$ cat src/rtl/clock_set_ctrl.sv
// -----------------------------------------------------------------------------
// clock_set_ctrl
//
// Time-setting controller for the sec/min/hour clock core. Three push buttons
// drive a set-mode state machine that edits a shadow copy of the time. The
// edited time is committed to the core through a one-cycle-per-field load
// burst (hours, then minutes, then seconds). The core's count enable is held
// low from entry into set mode until the burst has finished.
//
// Parameters
//   BLINK_DIV   clock cycles per half-period of blink
//   DEB_CYCLES  debounce stability window in cycles (debounce build only)
//
// Ports
//   clock      in   system clock, rising edge
//   reset      in   synchronous, active-high reset
//   btn_mode   in   async button: enter set mode / next field / commit
//   btn_inc    in   async button: increment selected field
//   btn_dec    in   async button: decrement selected field
//   sec        in   [5:0] current seconds from the core
//   min        in   [5:0] current minutes from the core
//   hour       in   [4:0] current hours from the core
//   data1      out  [5:0] seconds load value
//   data2      out  [5:0] minutes load value
//   data3      out  [5:0] hours load value, {1'b0, shadow hour}
//   load1/2/3  out  one-cycle load strobes for seconds / minutes / hours
//   enable     out  core count enable
//   set_field  out  [1:0] field being edited: 0 none, 1 hour, 2 min, 3 sec
//   blink      out  display blink square wave
//
// Build option
//   CLKSET_DEBOUNCE_EN  when defined, each synchronized button passes through
//                       a counter debouncer before edge detection.
// -----------------------------------------------------------------------------
module clock_set_ctrl #(
    parameter int BLINK_DIV  = 25_000_000,
    parameter int DEB_CYCLES = 16
) (
    input  logic       clock,
    input  logic       reset,
    input  logic       btn_mode,
    input  logic       btn_inc,
    input  logic       btn_dec,
    input  logic [5:0] sec,
    input  logic [5:0] min,
    input  logic [4:0] hour,
    output logic [5:0] data1,
    output logic [5:0] data2,
    output logic [5:0] data3,
    output logic       load1,
    output logic       load2,
    output logic       load3,
    output logic       enable,
    output logic [1:0] set_field,
    output logic       blink
);

    typedef enum logic [2:0] {
        ST_RUN   = 3'd0,
        ST_SET_H = 3'd1,
        ST_SET_M = 3'd2,
        ST_SET_S = 3'd3,
        ST_LD_H  = 3'd4,
        ST_LD_M  = 3'd5,
        ST_LD_S  = 3'd6
    } state_e;

    localparam int BLINK_W = $clog2(BLINK_DIV + 1);

    if (BLINK_DIV < 1 || DEB_CYCLES < 1) begin : g_bad_param
        $error("clock_set_ctrl: BLINK_DIV and DEB_CYCLES must be >= 1");
    end

    // -------------------------------------------------------------------------
    // Button conditioning: 2-flop synchronizer, optional debouncer, rising edge
    // -------------------------------------------------------------------------
    logic [2:0] btn_raw;
    logic [2:0] sync1_q;
    logic [2:0] sync2_q;
    logic [2:0] btn_lvl;
    logic [2:0] prev_q;
    logic [2:0] btn_pulse;

    assign btn_raw = {btn_dec, btn_inc, btn_mode};

    // NOTE: reset is sampled inside the clocked block (synchronous), and every
    // flop is updated with <= so all registers see the pre-edge values.
    always_ff @(posedge clock) begin
        if (reset) begin
            sync1_q <= '0;
            sync2_q <= '0;
            prev_q  <= '0;
        end else begin
            sync1_q <= btn_raw;
            sync2_q <= sync1_q;
            prev_q  <= btn_lvl;
        end
    end

`ifdef CLKSET_DEBOUNCE_EN
    localparam int DEB_W = $clog2(DEB_CYCLES + 1);

    logic [2:0]            filt_q;
    logic [2:0][DEB_W-1:0] deb_cnt_q;

    // The filtered level follows the synced level only after it has differed
    // for DEB_CYCLES consecutive cycles; any agreement restarts the count.
    always_ff @(posedge clock) begin
        if (reset) begin
            filt_q    <= '0;
            deb_cnt_q <= '0;
        end else begin
            for (int i = 0; i < 3; i++) begin
                if (sync2_q[i] != filt_q[i]) begin
                    if (deb_cnt_q[i] == DEB_W'(DEB_CYCLES - 1)) begin
                        filt_q[i]    <= sync2_q[i];
                        deb_cnt_q[i] <= '0;
                    end else begin
                        deb_cnt_q[i] <= deb_cnt_q[i] + 1'b1;
                    end
                end else begin
                    deb_cnt_q[i] <= '0;
                end
            end
        end
    end

    assign btn_lvl = filt_q;
`else
    assign btn_lvl = sync2_q;
`endif

    assign btn_pulse = btn_lvl & ~prev_q;

    logic mode_p;
    logic inc_p;
    logic dec_p;
    logic edit_inc;
    logic edit_dec;

    assign mode_p = btn_pulse[0];
    assign inc_p  = btn_pulse[1];
    assign dec_p  = btn_pulse[2];

    // Mode outranks edits; inc together with dec cancels out.
    assign edit_inc = inc_p & ~dec_p & ~mode_p;
    assign edit_dec = dec_p & ~inc_p & ~mode_p;

    // -------------------------------------------------------------------------
    // FSM: state register / next state / outputs
    // -------------------------------------------------------------------------
    state_e state_q;
    state_e state_d;

    always_ff @(posedge clock) begin
        if (reset) begin
            state_q <= ST_RUN;
        end else begin
            state_q <= state_d;
        end
    end

    // NOTE: every variable driven here gets a default first, so no path
    // leaves it unassigned and no latch is inferred.
    always_comb begin
        state_d = state_q;
        case (state_q)
            ST_RUN:   if (mode_p) state_d = ST_SET_H;
            ST_SET_H: if (mode_p) state_d = ST_SET_M;
            ST_SET_M: if (mode_p) state_d = ST_SET_S;
            ST_SET_S: if (mode_p) state_d = ST_LD_H;
            ST_LD_H:  state_d = ST_LD_M;
            ST_LD_M:  state_d = ST_LD_S;
            ST_LD_S:  state_d = ST_RUN;
            default:  state_d = ST_RUN;
        endcase
    end

    always_comb begin
        enable    = 1'b0;
        set_field = 2'd0;
        load1     = 1'b0;
        load2     = 1'b0;
        load3     = 1'b0;
        case (state_q)
            ST_RUN:   enable    = 1'b1;
            ST_SET_H: set_field = 2'd1;
            ST_SET_M: set_field = 2'd2;
            ST_SET_S: set_field = 2'd3;
            ST_LD_H:  load3     = 1'b1;
            ST_LD_M:  load2     = 1'b1;
            ST_LD_S:  load1     = 1'b1;
            default:  enable    = 1'b1;
        endcase
    end

    // -------------------------------------------------------------------------
    // Shadow time and load data
    // -------------------------------------------------------------------------
    // Steps a field within 0..top with wrap-around. A value already above top
    // (captured from a misbehaving core) snaps to 0 on its first edit.
    function automatic logic [5:0] step_field(input logic [5:0] v,
                                              input logic [5:0] top,
                                              input logic       up);
        if (v > top) return 6'd0;
        if (up)      return (v == top) ? 6'd0 : v + 6'd1;
        return (v == 6'd0) ? top : v - 6'd1;
    endfunction

    logic [4:0] sh_h_q, sh_h_d;
    logic [5:0] sh_m_q, sh_m_d;
    logic [5:0] sh_s_q, sh_s_d;
    logic [4:0] data_h_q;
    logic [5:0] data_m_q;
    logic [5:0] data_s_q;
    logic       edit;

    assign edit = edit_inc | edit_dec;

    always_comb begin
        sh_h_d = sh_h_q;
        sh_m_d = sh_m_q;
        sh_s_d = sh_s_q;
        case (state_q)
            ST_RUN: begin
                if (mode_p) begin
                    sh_h_d = hour;
                    sh_m_d = min;
                    sh_s_d = sec;
                end
            end
            ST_SET_H: if (edit) sh_h_d = 5'(step_field({1'b0, sh_h_q}, 6'd23, edit_inc));
            ST_SET_M: if (edit) sh_m_d = step_field(sh_m_q, 6'd59, edit_inc);
            ST_SET_S: if (edit) sh_s_d = step_field(sh_s_q, 6'd59, edit_inc);
            default: ;
        endcase
    end

    // Load data trails the shadow by one cycle, so it is settled for at least
    // one cycle before any strobe and stays constant through the burst.
    always_ff @(posedge clock) begin
        if (reset) begin
            sh_h_q   <= '0;
            sh_m_q   <= '0;
            sh_s_q   <= '0;
            data_h_q <= '0;
            data_m_q <= '0;
            data_s_q <= '0;
        end else begin
            sh_h_q   <= sh_h_d;
            sh_m_q   <= sh_m_d;
            sh_s_q   <= sh_s_d;
            data_h_q <= sh_h_q;
            data_m_q <= sh_m_q;
            data_s_q <= sh_s_q;
        end
    end

    assign data1 = data_s_q;
    assign data2 = data_m_q;
    assign data3 = {1'b0, data_h_q};

    // -------------------------------------------------------------------------
    // Blink generator; phase restarts when set mode is entered so the first
    // blink period of an edit session is always full length.
    // -------------------------------------------------------------------------
    logic [BLINK_W-1:0] blink_cnt_q;
    logic               blink_q;
    logic               blink_restart;

    assign blink_restart = (state_q == ST_RUN) && (state_d == ST_SET_H);

    always_ff @(posedge clock) begin
        if (reset) begin
            blink_cnt_q <= '0;
            blink_q     <= 1'b0;
        end else if (blink_restart) begin
            blink_cnt_q <= '0;
        end else if (blink_cnt_q == BLINK_W'(BLINK_DIV - 1)) begin
            blink_cnt_q <= '0;
            blink_q     <= ~blink_q;
        end else begin
            blink_cnt_q <= blink_cnt_q + 1'b1;
        end
    end

    assign blink = blink_q;

endmodule

$ cat config.mk
export PLATFORM = asap7
export DESIGN_NAME = clock_set_ctrl
export DESIGN_NICKNAME = d
export VERILOG_FILES = /design/src/rtl/clock_set_ctrl.sv
export SDC_FILE = /design/constraint.sdc
export NUM_CORES = 1
export LEC_CHECK = 0
export BUFFER_PORTS_ARGS = -buffer_cell BUFx2_ASAP7_75t_R
export CELL_PAD_IN_SITES_DETAIL_PLACEMENT = 1
export CELL_PAD_IN_SITES_GLOBAL_PLACEMENT = 2
export CORE_MARGIN = 0.75
export CORE_UTILIZATION = 38
export CORNER = BC
export DETAILED_ROUTE_END_ITERATION = 16
export PLACE_DENSITY_LB_ADDON = 0.1
export SLEW_MARGIN = 15
export SYNTH_ARGS = -nofsm -noshare
export SYNTH_HDL_FRONTEND = slang
export SYNTH_SLANG_ARGS = --single-unit
$ cat constraint.sdc
# times in ps, capacitances in fF
create_clock -name clock -period 330 [get_ports clock]
set_clock_uncertainty 20 [all_clocks]
set_input_delay 66 -clock clock [delete_from_list [all_inputs] [get_ports clock]]
set_output_delay 66 -clock clock [all_outputs]
set_load 1 [all_outputs]
# ---- Word level (Yosys, flattened, before mapping)
# Cells that the tools add are included.
dict set report word_totals {
  reg_bits 72
  out_inout_bits 25
  word_cells 119
}
dict set report op_classes {
  addsub 7
  magnitude_cmp 3
  n_eq_ne 15
  n_mux 56
  n_bitwise 12
  n_reduce_logical 14
}
# op count
set op_table {}
lappend op_table {{$mux 6} 16}
lappend op_table {{$mux 5} 8}
lappend op_table {{$add 25x1->25 const B} 1}
lappend op_table {{$eq 25x25->1 const B} 1}
lappend op_table {{$pmux 6 s2} 2}
lappend op_table {{$mux 1} 23}
lappend op_table {{$pmux 3 s6} 1}
lappend op_table {{$add 6x1->6 const B} 2}
lappend op_table {{$eq 6x6->1 const B} 2}
lappend op_table {{$gt 6x6->1 const B} 2}
lappend op_table {{$logic_not 6->1} 2}
lappend op_table {{$mux 3} 4}
lappend op_table {{$sub 6x1->6 const B} 2}
lappend op_table {{$pmux 5 s2} 1}
lappend op_table {{$eq 3x3->1 const B} 3}
lappend op_table {{$reduce_and 3->1} 3}
lappend op_table {{$ne 2x2->1 const B} 4}
lappend op_table {{$eq 3x1->1 const B} 2}
lappend op_table {{$eq 3x2->1 const B} 2}
lappend op_table {{$pmux 2 s3} 1}
lappend op_table {{$reduce_bool 2->1} 3}
lappend op_table {{$reduce_or 6->1} 1}
lappend op_table {{$add 5x1->5 const B} 1}
lappend op_table {{$eq 5x5->1 const B} 1}
lappend op_table {{12 further kinds} 19}

# ---- Logic depth before layout (Yosys ltp)
# Gate-level depths: netlist (run 1).
dict set report logic_depth {
  word_depth 15
  depth_mapped 8
  mapped_depth_nobuf 6
}

# ---- Worst setup path after synthesis (run 1)
# OpenSTA, ideal clock, no wires.
dict set report synth_path {
  path_type {reg-to-reg}
  from {register blink_cnt_q[0]}
  to {register blink_cnt_q[19]}
  setup_ps 15.2
  arrival_time_ps 237.4
  required_time_ps 294.8
  path_slack_ps 57.3
  path_stages_with_launch 7
  path_buffers 0
  synth_period_minus_slack_ps 272.7
  cell_sequence {DFFHQNx1 OR5x2 OR5x2 OR3x2 OR5x1 NAND2x1 AND3x2}
}
dict set report synth_via {
  elab_chain_len 2
  elab_cells_between_ends 3
}
# item line
set synth_lines {}
lappend synth_lines {{from (decl)} 267} ;# logic [BLINK_W-1:0] blink_cnt_q;
lappend synth_lines {{from (signal assigned)} 283} ;# blink_cnt_q <= blink_cnt_q + 1'b1;
lappend synth_lines {{parallel branches: the longest is 2 deep, another holds $add 25x1->25} -}
# Several ways; the timed one is not identified.
# A chain may end at the register's enable or synchronous reset.

# ---- Worst setup path in the final report (run 1)
# Ends and elaborated chain as after synthesis.

==> results.yml, run 1 <==
synth:
  synth_cell_types: 36
  syn_nets: 444
  async_flop_share_pct: 0
  ys.flop_type: "DFFHQNx1"
  yosysSeqAreaShare_pct: 39.0
  yosysWarnings: 1
  postSynthAreaPerCell_um2: 0.128
  syn_inst: 422
  syn_area_um2: 53.8
  ys_ff_latch: 72
worst_hold_path:
  hp-start: "btn_mode"
  min_path_cells: 2
  whs_endpoint: "sync1_q[0]"
  hp-class: "in -> reg"
setup_path:
  cp_max_fo: 7
  worstSetupPathType: "reg -> reg"
  cp-end-kind: "flip-flop"
  r2r-end: "blink_cnt_q[19]"
  start_kind: "flip-flop"
  worstRegToRegCells: 6
  required_ps: 349
  arrival_ps: 299
  r2r_slack_ps: 50
  worstReg2RegStart: "blink_cnt_q[0]"
clock_network:
  cts_htree_levels: 3
  postCtsHoldBufs: 0
  worstSkewPairLatency_ps: 48
  cts.clk_slew.worst_paths_ps: 17
  post-cts-setup-buffers: 0
  cts_root_buf: "BUFx4"
  clockBufferDepth: 2
  cts_buffers: 9
  cts_sinks: 72
  post_cts_resized: 0
  cts_tree: "built"
global_routing:
  overflow: 0
  grt_max_degree: 25
  grt_pass1_vias: 3570
  grt_usage_pct: 7.42
  grt_pass1_wl_mm: 1.68
placed_design:
  hpwl_um: 742
  place.gp.congestion: 0.533
  io_buffers: 45
floorplan:
  die_y_um: 13.4
  ios: 47
  die_w_um: 13.4
  die-area_um2: 180
  num_rows: 43
  start_util_pct: 39.0
  core_area_um2: 138
power_and_ir_drop:
  ir_drop_v: 0.00462
  power_density_nw_per_um2: 12200
  total_power_mw: 0.726
  leakagePower_nw: 36.4
timing:
  rsz0062_at_grt: "no"
  worst_slew_pin_slew_ps: 133
  relSlewSlack_pct: 58.6
  drv_slew: 0
  setup_viol_count_final: 0
  period_needed_ps: 280
  fin_crit_sh_pct: 84.9
  setup_tns_ps: 0
  clock.fmax_mhz: 3570
  hold_viol: 0
route:
  drt_iter0_markers: 76
  routed_wl_mm: 1.04
  post-route-drc-count: 0
  vias_per_cell: 6.84
  wire_per_inst_um: 1.93
  wl_m2_um: 455
  via_count: 3703
  ant_nets: 0
  drtPass1Iterations: 4
  m4_length_um: 58
  routed-wl-m3_um: 497
final_layout:
  syn_to_final_growth_pct: 10.8
  drive_above_1_share_pct: 30.3
  antenna_cells: 0
  fin_nets: 472
outcome:
  status: "finished clean"
run:
  drv_cap: 0
## Yosys cell counts, types with 2 or more instances
cell type,number,area [um^2]
OR2x4,3,0.350
AO21x1,14,1.22
AND3x1,45,3.94
XNOR2x2,10,1.60
XOR2x2,4,0.642
AOI22x1,2,0.292
DFFHQNx1,72,21.0
AND4x1,7,0.714
AOI21x1,6,0.700
INVx1,40,1.75
AOI211x1,2,0.350
AO221x1,13,1.90
OR4x2,2,0.233
NAND2x1,37,3.24
AO22x1,2,0.262
OR5x2,2,0.262
OR4x1,4,0.408
OAI21x1,13,1.52
BUFx2,30,2.19
AND2x2,16,1.40
NOR3x1,3,0.481
OR5x1,3,0.350
AO32x1,3,0.350
OR2x2,9,0.787
OA211x2,13,1.52
OR3x4,2,0.262
AND3x2,2,0.204
OA21x2,9,0.919
NOR2x1,32,2.80
OR3x1,16,1.40
## layout by cell type (no fill, tap or decap), drive strengths merged, types with 2 or more instances in the layout
cell type,synthesis,final
DFFHQN,72,72
AO32,3,3
AOI21,6,6
OR4,6,6
BUF,30,60
OAI21,13,13
AND4,7,7
AND3,47,47
XOR2,4,4
NOR3,3,3
AOI211,2,2
AND2,16,16
OR2,12,12
NAND2,37,37
INV,40,43
AOI22,2,2
XNOR2,10,10
AO22,2,2
OA21,9,9
OR5,5,5
NOR2,32,32
OR3,19,19
AO21,14,14
OA211,13,13
AO221,13,13
## flip-flops by register name, indices dropped and copies added, names as in the netlist, 5 cells and up
signal and count:
data2 6, sh_m_q 6, sh_h_q 5, sh_s_q 6, blink_cnt_q 25, data_h_q 5, data1 6
## cell families after synthesis
| family | after synthesis | synth area share [%] |
|---|---|---|
| and+or+nand+nor | 186 | 32.0 |
| AOI/OAI and AO/OA | 79 | 17.5 |
| DFF | 72 | 39.0 |
| buffers and inverters | 70 | 7.31 |
| xor gates and xnor gates | 14 | 4.17 |
| other | 1 | 0.0813 |
## per-stage QoR
step	std cells	util, %	worst slack, ps	hold slack [ps]	instance area (um^2)
finish	541	43.2	49.8	8.88	59.6
global route	541	43.2	42.2	5.11	59.6
global placement	525	41.8	51.0	13.8	57.6
CTS	541	43.2	50.4	6.64	59.6
floorplan	422	-	57.3	12.8	53.8
detailed placement	525	41.8	47.5	13.5	57.6
## critical path: stages, from the launching register on
cell and delay, ps:
DFFHQNx1 50, OR5x2 47, OR5x2 50, OR3x2 33, OR5x1 40, NAND2x1 10
AND3x2 21
## power by group
group	total (mW)	leakage, nW	internal [mW]	switching (mW)
combinational	0.0985	22.9	0.0531	0.0454
clock	0.268	1.69	0.145	0.124
sequential	0.360	11.8	0.342	0.0171
## layout make-up
type / instances / area (um^2)
Timing Repair Buffer: 47 / 3.46
Sequential cell: 72 / 21.0
Multi-Input combinational cell: 279 / 28.9
Tap cell: 86 / 2.51
Tie cell: 1 / 0.0437
Fill cell: 880 / 78.3
Clock inverter: 3 / 0.219
Clock buffer: 13 / 1.82
Inverter: 40 / 1.75
## worst max path at each step
stage / startpoint / end / slack [ps] / cells after the start
6_report: blink_cnt_q[0] / blink_cnt_q[19] / 50 / 6
3_5_place_dp: blink_cnt_q[0] / blink_cnt_q[19] / 48 / 6
4_1_cts: blink_cnt_q[0] / blink_cnt_q[19] / 50 / 6
3_3_place_gp: blink_cnt_q[0] / blink_cnt_q[19] / 51 / 6
5_1_grt: btn_lvl[2] / sh_m_q[5] / 42 / 6
2_1_floorplan: blink_cnt_q[0] / blink_cnt_q[19] / 57 / 6
## layer usage
layer	GRT usage, %	up-vias	share of wire [%]
M1	-	1501	-
M2	16.5	2032	44
M3	14.8	131	48
M4	1.99	39	5.6
M5	2.96	0	3.1
M6	0	0	0
M7	0	-	0
Power figures use the tool's default switching activity.
==> run 2: changes to the inputs <==
--- a/config.mk
+++ b/config.mk
@@ -5,11 +5,12 @@
 export SDC_FILE = /design/constraint.sdc
 export NUM_CORES = 1
 export LEC_CHECK = 0
+export ABC_AREA = 1
 export BUFFER_PORTS_ARGS = -buffer_cell BUFx2_ASAP7_75t_R
 export CELL_PAD_IN_SITES_DETAIL_PLACEMENT = 1
 export CELL_PAD_IN_SITES_GLOBAL_PLACEMENT = 2
 export CORE_MARGIN = 0.75
-export CORE_UTILIZATION = 38
+export CORE_UTILIZATION = 35
 export CORNER = BC
 export DETAILED_ROUTE_END_ITERATION = 16
 export PLACE_DENSITY_LB_ADDON = 0.1
==> constraint.sdc (replaced) <==
# times in ps, capacitances in fF
create_clock -name clock -period 250 [get_ports clock]
set_clock_uncertainty 20 [all_clocks]
set_input_delay 50 -clock clock [delete_from_list [all_inputs] [get_ports clock]]
set_output_delay 50 -clock clock [all_outputs]
set_load 1 [all_outputs]
==> run 2 against run 1 <==
Compared with the run above:
- non-clock buffer count increased by 27
- global-route usage fell by 0.16 points
- routed wire length grew 17%
- count of clock-buffer cells in the layout grew 2
- combinational power is 66% higher
- hold slack worse by 3.7 ps
- synthesized cell count is 20% higher
- sequential share of layout area shrank 5.4 points
- synthesized area grew 14%
- final area is 18% higher
- die area is 21% higher
==> results.yml, run 2 <==
outcome:
  status: "finished clean"
power_and_ir_drop:
  leakagePower_nw: 42.5
  ir_drop_v: 0.00393
  total_power_mw: 0.964
  power_density_nw_per_um2: 13700
timing:
  worst_slew_pin_slew_ps: 91.0
  relSlewSlack_pct: 71.6
  rsz0062_at_grt: "no"
  hold_viol: 0
  drv_slew: 0
  setup_viol_count_final: 0
  setup_tns_ps: 0
  period_needed_ps: 238
  clock.fmax_mhz: 4210
  fin_crit_sh_pct: 95.1
final_layout:
  antenna_cells: 0
  syn_to_final_growth_pct: 14.4
  regMostFlops: "blink_cnt_q"
  fin_nets: 597
  largest_reg_flops: 25
  layout_commonest_cell: "NOR2x1"
  layout.cells.most_common_list: "86 x NOR2x1, 71 x INVx1, 71 x DFFHQNx1"
  final_cells: 676
  drive_above_1_share_pct: 27.4
floorplan:
  ios: 47
  core_area_um2: 171
  die-area_um2: 218
  die_y_um: 14.8
  die_w_um: 14.8
  start_util_pct: 35.9
  num_rows: 48
run:
  drv_cap: 0
synth:
  syn_area_um2: 61.6
  synth.most_common_cell: "NOR2x1"
  yosysWarnings: 1
  async_flop_share_pct: 0
  synth_cell_types: 31
  yosys.area.top_type: "DFFHQNx1"
  synth_top_cells_by_area: "DFFHQNx1 34%, NOR2x1 12%, AOI21x1 8.1%"
  syn_nets: 529
  postSynthAreaPerCell_um2: 0.121
  yosysSeqAreaShare_pct: 34.1
  syn_inst: 507
  synth_commonest_cells: "86 x NOR2x1, 72 x DFFHQNx1, 71 x INVx1, 55 x NAND2x1, 43 x AOI21x1"
  yosys.area.top_type_share_pct: 34.1
  ys_ff_latch: 72
  ys.flop_type: "DFFHQNx1"
worst_hold_path:
  hp-class: "in -> reg"
clock_network:
  cts_sinks: 72
  cts_tree: "built"
  cts_buffers: 9
  cts_root_buf: "BUFx4"
  cts_htree_levels: 3
  cts.clk_slew.worst_paths_ps: 17
  clockBufferDepth: 2
  worstSkewPairLatency_ps: 47
  post-cts-setup-buffers: 0
route:
  via_count: 4117
  drtPass1Iterations: 2
  ant_nets: 0
  routed_wl_mm: 1.23
  vias_per_cell: 6.09
  post-route-drc-count: 0
  drt_iter0_markers: 70
  wire_per_inst_um: 1.81
setup_path:
  cp_max_fo: 6
  arrival_ps: 168
  cp-end-kind: "output port"
  worstSetupPathType: "reg -> out"
  r2r_slack_ps: 16
  required_ps: 180
  start_kind: "flip-flop"
placed_design:
  io_buffers: 45
  dp.cells: 644
  hpwl_um: 936
  place.gp.congestion: 0.526
global_routing:
  overflow: 0
  grt_pass1_vias: 4103
  grt_pass1_wl_mm: 1.98
  grt_usage_pct: 7.26
  grt_max_degree: 28
## run 2: cell types whose count changed after synthesis, moves of 8 or more
cell,before,now
BUFx2,30,13
OA211x2,13,0
OAI21x1,13,26
AO221x1,13,0
XNOR2x2,10,1
INVx1,40,71
NAND2x1,37,55
XOR2x2,4,13
AND3x1,45,20
NOR2x1,32,86
AOI21x1,6,43
OR3x1,16,0
OR2x2,9,1
## run 2: final timing paths
kind | startpoint | to | cells after the start
setup reg to reg | blink_cnt_q[0] | blink_cnt_q[18] | 8
hold reg to reg | sync1_q[1] | btn_lvl[1] | 1
hold / removal | btn_mode | sync1_q[0] | 3
setup / recovery | state_q[2] | load2 | 4
## run 2: layout make-up
type                       count  area, um^2
tie                            1      0.0437
multi-input combinational    337        35.4
clock buffer                  15        1.76
timing repair buffer          74        5.64
fill                        1106         101
clock inverter                 1      0.0729
inverter                      80        3.66
tap                           96        2.80
sequential                    72        21.0
## run 2: logic make-up after synthesis
kind of cell / after synthesis / share of synthesized area [%]
xor+xnor: 14 / 3.65
simple gates: 223 / 35.3
flops: 72 / 34.1
buf+inv: 97 / 8.24
other cells: 1 / 0.0711
compound gates: 100 / 18.6
## run 2: stage by stage
step           worst slack (ps)  utilization, %  area, um^2  hold WS (ps)
3_3_place_gp               16.1            39.3        67.4          14.1
6_report                   12.4            41.1        70.4          5.18
3_5_place_dp               12.8            39.3        67.4          14.0
2_1_floorplan              31.8               -        61.6          12.8
4_1_cts                    4.90            41.1        70.4          3.13
5_1_grt                    4.45            41.1        70.4          2.07
## run 2: what timing repair did
item                                    in CTS  in global routing
hold buffers                                16                  0
endpoints found under the hold margin       16                  0
gates resized for setup                      0                  1
endpoints found under the setup margin       0                  2
## run 2: report_power, final
group	leakage, nW	total, mW	switching, mW	internal, mW
clock	1.45	0.331	0.160	0.171
sequential	11.8	0.470	0.0164	0.453
combinational	29.2	0.164	0.0928	0.0707
## run 2: layer usage
metal	wire length, um	track usage [%]
M2	563	17.1
M3	570	14.2
M4	53	1.78
M5	38	2.32
M6	0	0
M7	0	0
## run 2: critical path: stages, from the launching register on
cell and delay, ps:
DFFHQNx2 51, INVx1 20, NAND2x1 23, NOR2x1 10
BUFx2 16
==> run 3: changes to the inputs <==
--- a/config.mk
+++ b/config.mk
@@ -9,10 +9,12 @@
 export BUFFER_PORTS_ARGS = -buffer_cell BUFx2_ASAP7_75t_R
 export CELL_PAD_IN_SITES_DETAIL_PLACEMENT = 1
 export CELL_PAD_IN_SITES_GLOBAL_PLACEMENT = 2
+export CORE_ASPECT_RATIO = 1.25
 export CORE_MARGIN = 0.75
-export CORE_UTILIZATION = 35
+export CORE_UTILIZATION = 42
 export CORNER = BC
 export DETAILED_ROUTE_END_ITERATION = 16
+export GPL_ROUTABILITY_DRIVEN = 0
 export PLACE_DENSITY_LB_ADDON = 0.1
 export SLEW_MARGIN = 15
 export SYNTH_ARGS = -nofsm -noshare
==> constraint.sdc (replaced) <==
# times in ps, capacitances in fF
create_clock -name clock -period 275 [get_ports clock]
set_clock_uncertainty 20 [all_clocks]
set_input_delay 55 -clock clock [delete_from_list [all_inputs] [get_ports clock]]
set_output_delay 55 -clock clock [all_outputs]
set_load 1 [all_outputs]
==> run 3 against run 2 <==
Compared with the run above:
- via count down 2.0%
- critical path depth did not move
- first-iteration DRC count is 27% lower
- count of clock-buffer cells in the layout unchanged
- combinational power decreased by 14%
- worst setup slack gained 12 ps
- critical path type unchanged
- largest power group unchanged
- highest routed layer unchanged
==> results.yml, run 3 (same netlist as run 2, synthesis figures left out) <==
outcome:
  status: "finished clean"
global_routing:
  grt_pass1_wl_mm: 1.93
  grt_usage_pct: 8.13
  use_m3_pct: 17.4
  grt_pass1_vias: 4185
  grt_max_degree: 28
  use_m2_pct: 17.4
  grt.busiest_layer: "M3"
  grtUsagem4_pct: 1.72
  overflow: 0
route:
  wire_per_inst_um: 1.71
  drtPass1Iterations: 3
  via_count: 4035
  drt_iter0_markers: 51
  vias_per_cell: 6.07
  post-route-drc-count: 0
  routed_wl_mm: 1.14
  ant_nets: 0
setup_path:
  start_kind: "flip-flop"
  required_ps: 200
  cp-end-kind: "output port"
  worstSetupPathType: "reg -> out"
  arrival_ps: 175
  cp_max_fo: 6
clock_network:
  cts_root_buf: "BUFx4"
  cts.clk_slew.worst_paths_ps: 17
  clockBufferDepth: 2
  cts_htree_levels: 3
  worstSkewPairLatency_ps: 48
  cts_buffers: 9
  post_cts_resized: 0
  post-cts-setup-buffers: 0
  postCtsHoldBufs: 8
  cts_tree: "built"
  cts_sinks: 72
final_layout:
  antenna_cells: 0
  drive_above_1_share_pct: 25.6
  seqCellArea_um2: 21.0
  syn_to_final_growth_pct: 12.6
  multi_input_area_um2: 35.4
  layout.cells.most_common_list: "86 x NOR2x1, 72 x DFFHQNx1, 71 x INVx1"
  fin_nets: 584
  final_core_util_pct: 48.5
  largest_reg_flops: 25
  fillCellCount: 1040
  regMostFlops: "blink_cnt_q"
  layout_commonest_cell: "NOR2x1"
floorplan:
  die-area_um2: 185
  core_area_um2: 143
  die_w_um: 12.3
  die_y_um: 15.0
  num_rows: 49
  ios: 47
  start_util_pct: 43.1
power_and_ir_drop:
  leakagePower_nw: 41.2
  ir_drop_v: 0.00457
  total_power_mw: 0.862
  power_density_nw_per_um2: 12400
timing:
  fin_crit_sh_pct: 91.0
  setup_tns_ps: 0
  relSlewSlack_pct: 71.2
  hold_ws_ps: 2.39
  worst_slew_pin_slew_ps: 92.0
  rsz0062_at_grt: "no"
  drv_slew: 0
  clock.fmax_mhz: 4000
  setup_viol_count_final: 0
  hold_viol: 0
  period_needed_ps: 250
placed_design:
  io_buffers: 45
  hpwl_um: 896
run:
  drv_cap: 0
worst_hold_path:
  hp-class: "in -> reg"
==> run 3: cell types whose count changed in the layout (fill, tap and decap cells not counted), sizes merged <==
| cell | delta |
|---|---|
| BUF | -13 |
==> run 3: area by class of cell <==
cell class / instances / share of cell area [%]
clock buffers: 15 / 2.42
clock inverters: 1 / 0.147
multi-input cells: 337 / 51.1
tie cells: 1 / 0.0631
well taps: 98 / 4.12
inverters: 80 / 5.28
flip-flops and latches: 72 / 30.3
repair buffers: 61 / 6.52
==> run 3: per-layer routing <==
layer	vias up	wire (um)
M1	1702	-
M2	2176	457
M3	122	594
M4	35	55
M5	0	30
M6	0	0
M7	-	0
==> run 3: final timing paths <==
check | from | endpoint | slack (ps) | cells after the start
setup / recovery | state_q[2] | load2 | 25 | 4
hold reg to reg | sync1_q[2] | btn_lvl[2] | 13 | 1
hold / removal | sec[2] | sh_s_q[2] | 2 | 3
setup reg to reg | state_q[0] | sh_h_q[3] | 44 | 7
==> run 3: power breakdown <==
part           leakage (nW)  internal [mW]  switching, mW
Sequential             11.8          0.412         0.0169
Combinational          28.0         0.0601         0.0810
Clock                  1.40          0.148          0.143
Total                  41.2          0.620          0.241
==> run 3: worst max-delay path, cell delays in order, from the launching register on <==
cell	delay [ps]
DFFHQNx1	53
INVx1	23
NAND2x1	24
NOR2x1	11
BUFx2	16
==> run 3: stage by stage <==
step | cell area (um^2) | instances | setup slack (ps)
after global placement | 66.7 | 638 | 48.8
final | 69.3 | 665 | 24.9
after CTS | 69.1 | 662 | 23.2
after global routing | 69.3 | 665 | 17.3
after detailed placement | 66.7 | 638 | 42.2
after floorplan | 61.6 | 507 | 56.8
